[src/rtl/uart_rx_param.sv]
// Parameterised UART receiver: 2-flop input synchroniser, centre-sampling FSM,
// optional parity, 1..2 stop bits, held output with valid/ready handshake.
module uart_rx_param #(
  parameter int CLK_HZ    = 12000000,
  parameter int BAUD      = 9600,
  parameter int DATA_BITS = 8,
  parameter int PARITY    = 0,
  parameter int STOP_BITS = 1
) (
  input  logic                 clk,
  input  logic                 rst,
  input  logic                 rx,
  output logic [DATA_BITS-1:0] data,
  output logic                 valid,
  input  logic                 ready,
  output logic                 parity_err,
  output logic                 frame_err,
  output logic                 overrun,
  output logic                 busy
);

  localparam int CLKS_PER_BIT = CLK_HZ / BAUD;
  localparam int BW = $clog2(CLKS_PER_BIT);
  localparam logic [BW-1:0] BIT_LOAD  = BW'(CLKS_PER_BIT - 1);
  localparam logic [BW-1:0] HALF_LOAD = BW'(CLKS_PER_BIT / 2 - 1);
  localparam logic [3:0]    LAST_DATA = 4'(DATA_BITS - 1);
  localparam logic [3:0]    LAST_STOP = 4'(STOP_BITS - 1);

  generate
    if (CLKS_PER_BIT < 4) begin : g_bad_rate
      $error("uart_rx_param: CLK_HZ/BAUD must be at least 4");
    end
    if (DATA_BITS < 5 || DATA_BITS > 9) begin : g_bad_width
      $error("uart_rx_param: DATA_BITS must be 5..9");
    end
    if (PARITY < 0 || PARITY > 2) begin : g_bad_parity
      $error("uart_rx_param: PARITY must be 0, 1 or 2");
    end
    if (STOP_BITS < 1 || STOP_BITS > 2) begin : g_bad_stop
      $error("uart_rx_param: STOP_BITS must be 1 or 2");
    end
  endgenerate

  typedef enum logic [2:0] {IDLE, START, DATA, PAR, STOP, BREAK} state_t;

  // Odd parity wants an odd count of ones across payload and parity bit.
  function automatic logic parity_bad(input logic [DATA_BITS-1:0] payload,
                                      input logic sample);
    logic x;
    x = (^payload) ^ sample;
    if (PARITY == 1)      parity_bad = ~x;
    else if (PARITY == 2) parity_bad = x;
    else                  parity_bad = 1'b0;
  endfunction

  logic                 rx_p0, rx_p1, rxs;
  state_t               state, state_n;
  logic [BW-1:0]        baud_cnt, baud_n;
  logic [3:0]           bit_cnt, bit_n;
  logic [DATA_BITS-1:0] shift_reg, shift_n;
  logic                 perr_q, perr_n, ferr_q, ferr_n;
  logic                 baud_zero, stop_err, done;

  // Stage p0/p1: synchronise the asynchronous line
  always_ff @(posedge clk or posedge rst) begin
    if (rst) begin
      rx_p0 <= 1'b1;
      rx_p1 <= 1'b1;
    end else begin
      rx_p0 <= rx;
      rx_p1 <= rx_p0;
    end
  end
  assign rxs = rx_p1;

  // Frame state register
  always_ff @(posedge clk or posedge rst) begin
    if (rst) begin
      state     <= IDLE;
      baud_cnt  <= '0;
      bit_cnt   <= '0;
      shift_reg <= '0;
      perr_q    <= 1'b0;
      ferr_q    <= 1'b0;
    end else begin
      state     <= state_n;
      baud_cnt  <= baud_n;
      bit_cnt   <= bit_n;
      shift_reg <= shift_n;
      perr_q    <= perr_n;
      ferr_q    <= ferr_n;
    end
  end

  assign baud_zero = (baud_cnt == '0);
  assign stop_err  = ferr_q | ~rxs;

  always_comb begin
    state_n = state;
    baud_n  = baud_cnt;
    bit_n   = bit_cnt;
    shift_n = shift_reg;
    perr_n  = perr_q;
    ferr_n  = ferr_q;
    done    = 1'b0;
    case (state)
      IDLE: begin
        if (!rxs) begin
          state_n = START;
          baud_n  = HALF_LOAD;
          bit_n   = '0;
          perr_n  = 1'b0;
          ferr_n  = 1'b0;
        end
      end
      START: begin
        if (baud_zero) begin
          // A start bit that is high again at its centre was only a glitch.
          if (!rxs) begin
            state_n = DATA;
            baud_n  = BIT_LOAD;
            bit_n   = '0;
          end else begin
            state_n = IDLE;
          end
        end else begin
          baud_n = baud_cnt - BW'(1);
        end
      end
      DATA: begin
        if (baud_zero) begin
          shift_n = {rxs, shift_reg[DATA_BITS-1:1]};
          baud_n  = BIT_LOAD;
          if (bit_cnt == LAST_DATA) begin
            bit_n   = '0;
            state_n = (PARITY != 0) ? PAR : STOP;
          end else begin
            bit_n = bit_cnt + 4'd1;
          end
        end else begin
          baud_n = baud_cnt - BW'(1);
        end
      end
      PAR: begin
        if (baud_zero) begin
          perr_n  = parity_bad(shift_reg, rxs);
          baud_n  = BIT_LOAD;
          bit_n   = '0;
          state_n = STOP;
        end else begin
          baud_n = baud_cnt - BW'(1);
        end
      end
      STOP: begin
        if (baud_zero) begin
          ferr_n = stop_err;
          if (bit_cnt == LAST_STOP) begin
            done    = 1'b1;
            baud_n  = '0;
            bit_n   = '0;
            state_n = stop_err ? BREAK : IDLE;
          end else begin
            bit_n  = bit_cnt + 4'd1;
            baud_n = BIT_LOAD;
          end
        end else begin
          baud_n = baud_cnt - BW'(1);
        end
      end
      BREAK: begin
        // A held-low line must return high before another start is accepted.
        if (rxs) state_n = IDLE;
      end
      default: state_n = IDLE;
    endcase
  end

  // Output holding register and handshake
  always_ff @(posedge clk or posedge rst) begin
    if (rst) begin
      data       <= '0;
      valid      <= 1'b0;
      parity_err <= 1'b0;
      frame_err  <= 1'b0;
      overrun    <= 1'b0;
    end else begin
      overrun <= 1'b0;
      if (done) begin
        if (!valid || ready) begin
          data       <= shift_reg;
          parity_err <= (PARITY != 0) ? perr_q : 1'b0;
          frame_err  <= stop_err;
          valid      <= 1'b1;
        end else begin
          overrun <= 1'b1;
        end
      end else if (valid && ready) begin
        valid <= 1'b0;
      end
    end
  end

  assign busy = (state != IDLE);

endmodule
[config.mk]
export PLATFORM = asap7
export DESIGN_NAME = uart_rx_param
export DESIGN_NICKNAME = d
export VERILOG_FILES = /design/src/rtl/uart_rx_param.sv
export SDC_FILE = /design/constraint.sdc
export NUM_CORES = 1
export LEC_CHECK = 0
export CORE_AREA = 1 1 12.1 6.8
export CORNER = TC
export CTS_BUF_LIST = BUFx2_ASAP7_75t_R BUFx4_ASAP7_75t_R BUFx8_ASAP7_75t_R
export DETAILED_ROUTE_END_ITERATION = 10
export DIE_AREA = 0 0 13.1 7.8
export DONT_BUFFER_PORTS = 1
export PLACE_DENSITY = 0.7
export SETUP_SLACK_MARGIN = 15.0
export SLEW_MARGIN = 10
export SYNTH_ARGS = -nofsm -noshare
export SYNTH_HDL_FRONTEND = slang
export SYNTH_SLANG_ARGS = --single-unit
[constraint.sdc]
# times in ps, capacitances in fF
create_clock -name clk -period 300 [get_ports clk]
set_input_delay 15 -clock clk [delete_from_list [all_inputs] [get_ports clk]]
set_output_delay 15 -clock clk [all_outputs]
set_load 5 [all_outputs]
# ---- Word level (Yosys, flattened, before mapping)
# Cells that the tools add are included.
dict set report totals {
  out_inout_bits 13
  wordCells 87
  regBits 40
  inputBits 4
}
dict set report classes {
  bitwise_logic 2
  reduce_logical 19
  n_mux 37
  eq_ne 16
  addsub 2
}
# cell count
set op_table {}
lappend op_table {{2-to-1 mux 11 bit} 6}
lappend op_table {{case mux 11 bit (4 select lines)} 1}
lappend op_table {{2-to-1 mux 4 bit} 7}
lappend op_table {{2-to-1 mux 3 bit} 9}
lappend op_table {{case mux 4 bit (5 select lines)} 1}
lappend op_table {{case mux 3 bit (6 select lines)} 1}
lappend op_table {{inequality test 2 bit (second input constant)} 8}
lappend op_table {{logical NOT 11 bit} 1}
lappend op_table {{subtractor 11 x 1 -> 11 bit (second input constant)} 1}
lappend op_table {{2-to-1 mux 1 bit} 10}
lappend op_table {{AND reduction 8 bit} 1}
lappend op_table {{== test 3 x 2 -> 1 bit (second input constant)} 2}
lappend op_table {{== test 3 bit (second input constant)} 2}
lappend op_table {{AND reduction 2 bit} 3}
lappend op_table {{AND reduction 3 bit} 2}
lappend op_table {{AND reduction 5 bit} 1}
lappend op_table {{nonzero test 5 bit} 1}
lappend op_table {{adder 4 x 1 -> 4 bit (second input constant)} 1}
lappend op_table {{== test 4 x 3 -> 1 bit (second input constant)} 1}
lappend op_table {{logical NOT 4 bit} 1}
lappend op_table {{nonzero test 2 bit} 2}
lappend op_table {{nonzero test 4 bit} 1}
lappend op_table {{== test 3 x 1 -> 1 bit (second input constant)} 1}
lappend op_table {{logical NOT 3 bit} 1}
lappend op_table {{other kinds (11)} 11}

# ---- Logic depth before layout (Yosys ltp)
# Gate-level depths: netlist of the first run.
dict set report depth {
  word_depth 6
  mapped_depth 8
  mapped_depth_nobuf 5
}

# ---- Worst setup path after synthesis of the first run
# No wires, ideal clock.
dict set report synth_path {
  path_kind {reg-to-reg}
  startpoint {register baud_cnt[8]}
  endpoint {register data[0]}
  setup_ps 19.0
  arrival_ps 265.6
  path_buffers 3
  required_time_ps 281.0
  path_slack_ps 15.5
  path_stages_with_launch 8
  path_cell_list {DFFASRHQNx1 -> AND5x2 -> AND3x1 -> BUFx6f -> AND4x1 -> BUFx6f -> BUFx12f -> OA21x2}
}
dict set report synth_via {
  elab_chain_len 4
}
# element line
set synth_rtl {}
lappend synth_rtl {{start: declaration} 58} ;# logic [BW-1:0] baud_cnt, baud_n;
lappend synth_rtl {{start signal: assignment} 87} ;# baud_cnt <= baud_n;
lappend synth_rtl {{logical NOT 11 bit} 95} ;# assign baud_zero = (baud_cnt == '0);
lappend synth_rtl {{2-to-1 mux 1 bit} 155} ;# if (baud_zero) begin
lappend synth_rtl {{2-to-1 mux 1 bit} 106} ;# case (state)
lappend synth_rtl {{AND reduction 2 bit (no source line)} n/a}
lappend synth_rtl {{end signal: assignment} 190} ;# data <= shift_reg;
lappend synth_rtl {{end: declaration} 13} ;# output logic [DATA_BITS-1:0] data,
# No other way between the ends.
# A chain may end at the register's enable or synchronous reset.

# ---- Worst setup path in the final report of the first run
dict set report layout_path {
  startpoint {register state[2]}
  endpoint {register baud_cnt[8]}
}
dict set report layout_via {
  elab_chain_len 4
  word_cells_on_any_way 11
  cone_classes {6 x eq/ne; 1 x mux; 4 x reduce/logical}
}
# element line
set layout_rtl {}
lappend layout_rtl {{start: declaration} 57} ;# state_t state, state_n;
lappend layout_rtl {{start signal: assignment} 86} ;# state <= state_n;
lappend layout_rtl {{== test 3 x 2 -> 1 bit} 106}
lappend layout_rtl {{OR reduction 2 bit (no source line)} n/a}
lappend layout_rtl {{nonzero test 4 bit (no source line)} n/a}
lappend layout_rtl {{AND reduction 3 bit (no source line)} n/a}
# Several ways; a longest one is shown, not always the timed one.

==> metrics.txt, run 1 <==
final-layout worst hold slack 5.10 ps; via count of the first global-routing pass 1930; leading register cell type out of synthesis DFFASRHQNx1_ASAP7_75t_R; unrepaired setup endpoints after global routing no; combinational group share of total power 7.0%; Area contributors post-synth DFFASRHQNx1_ASAP7_75t_R 46%, NAND2x1_ASAP7_75t_R 5.6%, AOI21x1_ASAP7_75t_R 5.0%; Total GRT Usage 7.69%; total setup violations reported at the end of the flow 0; number of routed nets with antenna violations 0; power spent charging and discharging nets 60.2 uW; worst setup skew after layout 3.91 ps; commonest cells in the netlist 40 x DFFASRHQNx1_ASAP7_75t_R, 32 x INVx1_ASAP7_75t_R, 21 x NAND2x1_ASAP7_75t_R; Filler cells 308; floorplan row count 21; average instance area after synthesis 0.146 sq um; Yosys top cell area share 46.5%; initial core utilization 52.0%; drt drc 0; required time of the worst setup path 352 ps; Post-DP HPWL 463 um; die width 13.1 um; fraction of layout cells with a size suffix above 1 27.8%; largest fanout on the critical path 8; CTS Buf Count 5; sequential power share 49.0%; library cell with the highest instance count after synthesis DFFASRHQNx1_ASAP7_75t_R; wire length per cell after detailed routing 1.78 um; overall die area 102 sq um; Syn-to-layout area delta 18.7%; setup_tns 0 ps; total wire length 614 um; power density over the cells 4960 mW/mm^2; Tot Pwr 192 uW; Synth async-reset ratio 100%; outcome complete, no violations; remaining global-route overflow 0; number of violations reported at the end of detailed-routing iteration 0 46; leading area contributor after synthesis DFFASRHQNx1_ASAP7_75t_R; number of diodes added for antenna fixing 0; leakage power of the design 33.7 nW; clock sinks 40; timing-limited maximum frequency 3600 MHz; Internal Dissipation 132 uW; Via density 6.88; slew at the pin closest to its max-slew limit 72.4 ps; insertion delay of the later-clocked pin in the worst-skew pair 57 ps; max reg flops 11; CTS tree built; critical path start-end classification reg2reg; cells after synthesis 223; number of flip-flops and latches in the synthesized netlist 40; Placer Congestion 0.536; vertical extent of the die 7.80 um; Post-Layout Cell Count 344; remaining max-slew budget at the tightest pin 77.4%; final critical-path share of the clock period 92.5%; final-report hold violation count 0; Arr. time, crit path 330 ps; maximum vdd ir drop 3.33 mV; Cells after DPL 321; Design Area, Final 38.7 sq um; M2 wire length 285 um; max-cap violations 0; number of detailed-routing iterations run before antenna repair 2; port buffer count 0; maximum number of pins on one net before global-route repair 23; max-slew violation count 0; net switching share of the total power 31.4%; YS warnings 1; share of synthesized area occupied by flip-flops and latches 46.5%; Placeable Area 62.8 sq um; maximum buffer depth of the clock tree 2; I/O pin cnt 17; kind of path behind the tightest hold check in2reg; Root Buffer BUFx4_ASAP7_75t_R; fin nets 306; Distinct cells, synth 36; Via Count 2367; total standard cell area after synthesis 32.6 sq um; routed wire length on M4 85 um; CP startpoint kind flop; wire length of the first global-routing pass 973 um; clock power share 44.0%; kind of end point of the critical path flop; min Tclk post-route 278 ps; clock transition time at the flip-flop clock pins of the worst setup and hold paths 22 ps; CTS H-tree lvls 2; total cell area at the placement stage 36.9 sq um; amount of wire on M3 after detailed routing 234 um
==> logic make-up after synthesis <==
| kind of cell | after synthesis | share of synthesized area, % |
|---|---|---|
| compound gates | 61 | 21.4 |
| xor+xnor | 2 | 0.983 |
| buf+inv | 43 | 8.22 |
| flops | 40 | 46.5 |
| other cells | 2 | 0.268 |
| simple gates | 75 | 22.7 |
==> power groups by stage <==
stage | Sequential (mW) | Combinational [mW] | Clock, mW
after detailed placement | 0.0970 | 0.0104 | 0
after global placement | 0.0970 | 0.0104 | 0
after floorplan | 0.0969 | 0.00876 | 0
after global routing | 0.0941 | 0.0144 | 0.0892
after CTS | 0.0941 | 0.0134 | 0.0846
final | 0.0941 | 0.0134 | 0.0844
==> through the flow <==
stage          setup WS (ps)  util [%]
2_1_floorplan           15.5         -
3_5_place_dp            12.9      58.7
6_report                22.5      61.7
3_3_place_gp            15.8      58.7
5_1_grt                 15.9      61.7
4_1_cts                 19.6      61.4
==> worst max-delay path: stages, from the launching register on <==
cell	delay (ps)
DFFASRHQNx1_ASAP7_75t_R	68
INVx1_ASAP7_75t_R	37
AO22x1_ASAP7_75t_R	52
OAI21x1_ASAP7_75t_R	29
BUFx3_ASAP7_75t_R	35
AND4x1_ASAP7_75t_R	22
OR3x1_ASAP7_75t_R	29
==> final cells by class <==
cell class                      instances  area (sq um)  share of cell area, %
Inverter                               33          1.46                   3.77
Clock inverter                          1        0.0583                  0.151
Multi-Input combinational cell        138          14.7                   38.0
Tie cell                               41          1.79                   4.63
Timing Repair Buffer                   43          3.73                   9.64
Clock buffer                            6         0.583                   1.51
Sequential cell                        40          15.2                   39.2
Tap cell                               42          1.22                   3.16
==> layout by cell type, fill, tap and decap left out, types with 4 or more instances in the layout <==
cell type                count
INVx1_ASAP7_75t_R           32
NAND2x1_ASAP7_75t_R         21
AO21x1_ASAP7_75t_R          13
BUFx2_ASAP7_75t_R           15
AND4x1_ASAP7_75t_R          10
OA21x2_ASAP7_75t_R          13
TIEHIx1_ASAP7_75t_R         40
DFFASRHQNx1_ASAP7_75t_R     40
BUFx3_ASAP7_75t_R           26
AND2x2_ASAP7_75t_R           8
BUFx4_ASAP7_75t_R            5
AOI21x1_ASAP7_75t_R         14
OAI21x1_ASAP7_75t_R          7
NOR2x1_ASAP7_75t_R           4
AND3x1_ASAP7_75t_R          15
==> layer usage <==
layer	track usage (%)	vias up	part of all wire [%]
M7	0	-	0
M4	3.20	10	14
M3	11.1	153	38
M6	0	0	0
M5	1.49	0	1.3
M1	-	883	-
M2	22.7	1321	46
==> worst paths after layout <==
kind	from	endpoint	slack, ps	cells after the start
worst min-delay path	ready	overrun$_DFF_PP0_	5	4
max in group asynchronous	rst	baud_cnt[0]$_DFFE_PP0P_	213	6
worst max-delay path	state[2]$_DFFE_PP0P_	baud_cnt[8]$_DFFE_PP0P_	22	6
min in group asynchronous	rst	rx_p0$_DFF_PP1_	16	5
worst max register to register	state[2]$_DFFE_PP0P_	baud_cnt[8]$_DFFE_PP0P_	22	6
worst min register to register	rx_p0$_DFF_PP1_	rx_p1$_DFF_PP1_	45	1
==> repair_timing <==
item                       CTS  global route
hold endpoints to repair    19             0
pin swaps                    0             0
resized for setup            1             0
setup buffers                0             2
setup endpoints to repair    5             2
hold buffers                14             0
No activity file was read; power rests on OpenSTA's default activity.
==> inputs of run 2 (changes only) <==
MAX_ROUTING_LAYER = M5   (was default)
==> run 2 against run 1 <==
Net effect:
- final cell count stayed put
- cell area about the same
- non-clock buffer count down 1
- global-route usage grew 2.6 points
- register-to-register slack got worse by 2 ps
- clock skew fell by 0.28 ps
==> metrics.txt, run 2 (synthesis results as in run 1) <==
Max stage delay cell, worst path DFFASRHQNx1_ASAP7_75t_R; max reg flops 11 (unchanged); final critical-path share of the clock period 93.0% (+0.50 points); remaining global-route overflow 0 (unchanged); kind of path behind the tightest hold check in2reg; Placer Congestion 0.605 (+13%); Arr. time, crit path 320 ps (-10 ps); port buffer count 0 (unchanged); Root Buffer BUFx4_ASAP7_75t_R; fraction of layout cells with a size suffix above 1 27.8% (unchanged); Post-DP HPWL 479 um (+3.4%); total cell area at the placement stage 36.9 sq um (unchanged); worst setup skew after layout 3.63 ps (-0.285 ps); total setup violations reported at the end of the flow 0 (unchanged); Via density 6.83 (-0.76%); required time of the worst setup path 341 ps (-12 ps); floorplan row count 21 (unchanged); CTS H-tree lvls 2 (unchanged); CTS tree built; fin nets 305 (-0.33%); total wire length 624 um (+1.6%); placement-stage worst setup slack 13.0 ps (+0.0753 ps); worst path buffer plus inverter count 1 (-1); Syn-to-layout area delta 18.7% (about the same); outcome complete, no violations; power density over the cells 5080 mW/mm^2 (+2.5%); final-layout worst hold slack 3.54 ps (-1.56 ps); drt drc 0 (unchanged); CTS Buf Count 5 (unchanged); Design Area, Final 38.7 sq um (about the same); power spent charging and discharging nets 65.4 uW (+8.5%); chain of cells forming the critical path AND2x2, AO22x1, OAI21x1, BUFx3, AND4x1, OR3x1; max-slew violation count 0 (unchanged); die width 13.1 um (unchanged); Placeable Area 62.8 sq um (unchanged); largest fanout on the critical path 8 (unchanged); net switching share of the total power 33.2% (+1.8 points); final-report hold violation count 0 (unchanged); Via Count 2349 (-0.76%); clock power share 45.5% (+1.5 points); kind of end point of the critical path flop; Worst path top cell family by delay simple AND/OR/NAND/NOR gates; timing-limited maximum frequency 3580 MHz (-0.54%); vertical extent of the die 7.80 um (unchanged); setup_tns 0 ps (unchanged); number of routed nets with antenna violations 0 (unchanged); delay of the slowest cell on the worst path 79 ps (+11 ps); number of diodes added for antenna fixing 0 (unchanged); clock transition time at the flip-flop clock pins of the worst setup and hold paths 26 ps (+4 ps); combinational group share of total power 6.8% (-0.2 points); overall die area 102 sq um (unchanged); CP startpoint kind flop; unrepaired setup endpoints after global routing no; critical path start-end classification reg2reg; Total GRT Usage 10.3% (+2.6 points); Filler cells 333 (+8.1%); maximum buffer depth of the clock tree 2 (unchanged); leakage power of the design 33.8 nW (+0.13%); sequential power share 47.7% (-1.3 points); wire length of the first global-routing pass 999 um (+2.7%); min Tclk post-route 279 ps (+1.51 ps); remaining max-slew budget at the tightest pin 76.8% (-0.57 points); wire length per cell after detailed routing 1.81 um (+1.6%); maximum vdd ir drop 3.55 mV (+6.7%); maximum number of pins on one net before global-route repair 23 (unchanged); top library cells by usage in the layout, fill and taps aside 40 x DFFASRHQNx1_ASAP7_75t_R, 40 x TIEHIx1_ASAP7_75t_R, 32 x INVx1_ASAP7_75t_R; Internal Dissipation 131 uW (-0.21%); number of detailed-routing iterations run before antenna repair 3 (+1); slew at the pin closest to its max-slew limit 74.2 ps (+1.82 ps); clock sinks 40 (unchanged); final setup margin 21.0 ps (-1.51 ps); insertion delay of the later-clocked pin in the worst-skew pair 57 ps (about the same); number of violations reported at the end of detailed-routing iteration 0 99 (+120%); max-cap violations 0 (unchanged); I/O pin cnt 17 (unchanged); initial core utilization 52.0% (unchanged); via count of the first global-routing pass 2055 (+6.5%)
==> run 2: metal layers <==
layer	wire length, um	GRT usage (%)	share of wire (%)	vias to the layer above
M1	-	-	-	882
M4	90	3.16	14	10
M6	0	-	0	0
M5	7	1.11	1.1	0
M2	281	22.9	45	1297
M7	0	-	0	-
M3	244	12.1	39	160
==> run 2: layout make-up <==
| cell class | count | area (sq um) | area share [%] |
|---|---|---|---|
| Sequential cell | 40 | 15.2 | 39.1 |
| Tie cell | 41 | 1.79 | 4.63 |
| Timing Repair Buffer | 42 | 3.66 | 9.45 |
| Clock inverter | 3 | 0.219 | 0.565 |
| Clock buffer | 5 | 0.510 | 1.32 |
| Multi-Input combinational cell | 138 | 14.7 | 38.0 |
| Tap cell | 42 | 1.22 | 3.16 |
| Inverter | 33 | 1.46 | 3.76 |
==> run 2: worst paths after layout <==
path / from / cells after the start / endpoint / slack, ps
worst max-delay path: state[1]$_DFFE_PP0P_ / 6 / baud_cnt[8]$_DFFE_PP0P_ / 21
worst min-delay path: ready / 4 / overrun$_DFF_PP0_ / 4
worst max register to register: state[1]$_DFFE_PP0P_ / 6 / baud_cnt[8]$_DFFE_PP0P_ / 21
worst min register to register: rx_p0$_DFF_PP1_ / 1 / rx_p1$_DFF_PP1_ / 46
max in group asynchronous: rst / 5 / baud_cnt[5]$_DFFE_PP0P_ / 241
min in group asynchronous: rst / 5 / rx_p0$_DFF_PP1_ / 13
==> run 2: worst register-to-register path, stage by stage (launching register included) <==
cell and delay (ps):
DFFASRHQNx1_ASAP7_75t_R 79, AND2x2_ASAP7_75t_R 31, AO22x1_ASAP7_75t_R 44, OAI21x1_ASAP7_75t_R 23
BUFx3_ASAP7_75t_R 34, AND4x1_ASAP7_75t_R 34, OR3x1_ASAP7_75t_R 18
==> run 2: repair_timing <==
action                                 4_1_cts  5_1_grt
setup buffers                                0        2
setup endpoints to repair                    6        1
gates resized for setup                      1        0
hold buffers                                13        0
endpoints found under the hold margin       19        0
==> run 2: through the flow <==
stage | instances | power (mW) | util, %
after CTS | 342 | 0.198 | 61.4
after detailed placement | 321 | 0.107 | 58.7
after floorplan | 262 | 0.106 | -
final | 344 | 0.197 | 61.7
after global placement | 321 | 0.107 | 58.7
after global routing | 344 | 0.204 | 61.7
==> run 2: power groups by stage <==
stage | clock network [mW] | registers (mW) | logic [mW]
global placement | 0 | 0.0970 | 0.0103
finish | 0.0895 | 0.0940 | 0.0133
floorplan | 0 | 0.0969 | 0.00876
CTS | 0.0905 | 0.0940 | 0.0131
detailed placement | 0 | 0.0969 | 0.0104
global route | 0.0955 | 0.0939 | 0.0142
==> inputs of run 3 (changes only) <==
GPL_TIMING_DRIVEN = 1   (was default)
RECOVER_POWER = 100   (was default)
==> run 3 against run 2 <==
Net effect:
- wire length up 0.48%
- non-clock buffer count unchanged
- critical path depth unchanged
- sequential share of layout area up 0.16 points
- utilization down 0.26 points
- global-route usage unchanged
- critical path type unchanged
==> metrics.txt, run 3 (synthesis results as in run 1) <==
CTS H-tree lvls 2 (unchanged); clock transition time at the flip-flop clock pins of the worst setup and hold paths 26 ps (about the same); number of violations reported at the end of detailed-routing iteration 0 88 (-11%); top library cells by usage in the layout, fill and taps aside 40 x DFFASRHQNx1_ASAP7_75t_R, 40 x TIEHIx1_ASAP7_75t_R, 32 x INVx1_ASAP7_75t_R; wire length per cell after detailed routing 1.82 um (+0.48%); Placeable Area 62.8 sq um (unchanged); leakage power of the design 33.2 nW (-1.6%); maximum buffer depth of the clock tree 2 (unchanged); min Tclk post-route 285 ps (+6.04 ps); port buffer count 0 (unchanged); number of detailed-routing iterations run before antenna repair 4 (+1); max-slew violation count 0 (unchanged); power density over the cells 5090 mW/mm^2 (+0.26%); max-cap violations 0 (unchanged); I/O pin cnt 17 (unchanged); number of routed nets with antenna violations 0 (unchanged); initial core utilization 52.0% (unchanged); kind of path behind the tightest hold check in2reg; required time of the worst setup path 341 ps (about the same); Root Buffer BUFx4_ASAP7_75t_R; Total GRT Usage 10.3% (unchanged); fin nets 305 (unchanged); delay of the slowest cell on the worst path 79 ps (about the same); Post-DP HPWL 479 um (unchanged); unrepaired setup endpoints after global routing no; Syn-to-layout area delta 18.2%; Design Area, Final 38.6 sq um (-0.41%); Arr. time, crit path 326 ps (+6 ps); outcome complete, no violations; kind of end point of the critical path flop; total wire length 627 um (+0.48%); total setup violations reported at the end of the flow 0 (unchanged); Via Count 2363 (+0.60%); wire length of the first global-routing pass 999 um (unchanged); number of diodes added for antenna fixing 0 (unchanged); insertion delay of the later-clocked pin in the worst-skew pair 57 ps (about the same); final critical-path share of the clock period 95.0% (+2.0 points); slew at the pin closest to its max-slew limit 104 ps (+29.6 ps); die width 13.1 um (unchanged); worst setup skew after layout 3.68 ps (+0.0524 ps); maximum vdd ir drop 3.56 mV (+0.31%); total cell area at the placement stage 36.9 sq um (unchanged); final-report hold violation count 0 (unchanged); fraction of layout cells with a size suffix above 1 27.8% (unchanged); Placer Congestion 0.605 (unchanged); maximum number of pins on one net before global-route repair 23 (unchanged); Max stage delay cell, worst path DFFASRHQNx1_ASAP7_75t_R; via count of the first global-routing pass 2055 (unchanged); critical path start-end classification reg2reg; drt drc 0 (unchanged); max reg flops 11 (unchanged); remaining global-route overflow 0 (unchanged); largest fanout on the critical path 8 (unchanged); vertical extent of the die 7.80 um (unchanged); chain of cells forming the critical path AND2x2, AO22x1, OAI21x1, BUFx2, AND4x1, OR3x1; Via density 6.87 (+0.60%); clock sinks 40 (unchanged); CTS Buf Count 5 (unchanged); CP startpoint kind flop; setup_tns 0 ps (unchanged); floorplan row count 21 (unchanged); overall die area 102 sq um (unchanged); CTS tree built; remaining max-slew budget at the tightest pin 67.6% (-9.2 points); timing-limited maximum frequency 3510 MHz (-2.1%)
run 3: final timing paths:
kind / from / depth (start not counted) / slack (ps) / endpoint
setup / recovery: state[1]$_DFFE_PP0P_ / 6 / 15 / baud_cnt[8]$_DFFE_PP0P_
hold / removal: ready / 4 / 4 / overrun$_DFF_PP0_
setup reg to reg: state[1]$_DFFE_PP0P_ / 6 / 15 / baud_cnt[8]$_DFFE_PP0P_
hold reg to reg: rx_p0$_DFF_PP1_ / 1 / 46 / rx_p1$_DFF_PP1_
max in group asynchronous: rst / 5 / 234 / data[6]$_DFFE_PP0P_
min in group asynchronous: rst / 5 / 9 / rx_p0$_DFF_PP1_
run 3: metrics by stage:
stage | worst slack, ps | utilization, % | hold WS (ps) | cells | power, mW
after floorplan | 15.5 | - | 4.62 | 262 | 0.106
after detailed placement | 13.0 | 58.7 | 4.69 | 321 | 0.107
final | 14.9 | 61.5 | 3.62 | 344 | 0.196
after global placement | 15.9 | 58.7 | 4.67 | 321 | 0.107
after CTS | 21.5 | 61.4 | 2.99 | 342 | 0.198
after global routing | 8.79 | 61.5 | 2.80 | 344 | 0.203
run 3: report_power, final:
part	switching, mW	leakage [nW]	internal, mW
Combinational	0.00972	26.4	0.00318
Sequential	0.000395	6.02	0.0936
Clock	0.0552	0.827	0.0344
run 3: area by class of cell:
class,count,area [sq um]
Clock buffer,5,0.510
Fill cell,338,24.2
Sequential cell,40,15.2
Inverter,33,1.46
Tie cell,41,1.79
Tap cell,42,1.22
Multi-Input combinational cell,138,14.7
Timing Repair Buffer,42,3.50
Clock inverter,3,0.219
run 3: metal layers:
metal	GRT usage (%)	up-vias	wire [um]
M7	-	-	0
M6	-	0	0
M4	3.16	12	91
M2	22.9	1305	282
M5	1.11	0	8
M3	12.1	164	245
M1	-	882	-
run 3: worst max-delay path: cells and delay by family (launching register included):
kind | cells | cell delay [ps]
AOI/OAI and AO/OA | 2 | 66
DFF | 1 | 79
buffers and inverters | 1 | 40
and+or+nand+nor | 3 | 83
run 3: what timing repair did:
item                                    in CTS  in global routing
hold buffers                                13                  0
setup buffers                                0                  2
gates resized for setup                      1                  0
endpoints found under the setup margin       6                  1
hold endpoints to repair                    19                  0
cloned                                       0                  0
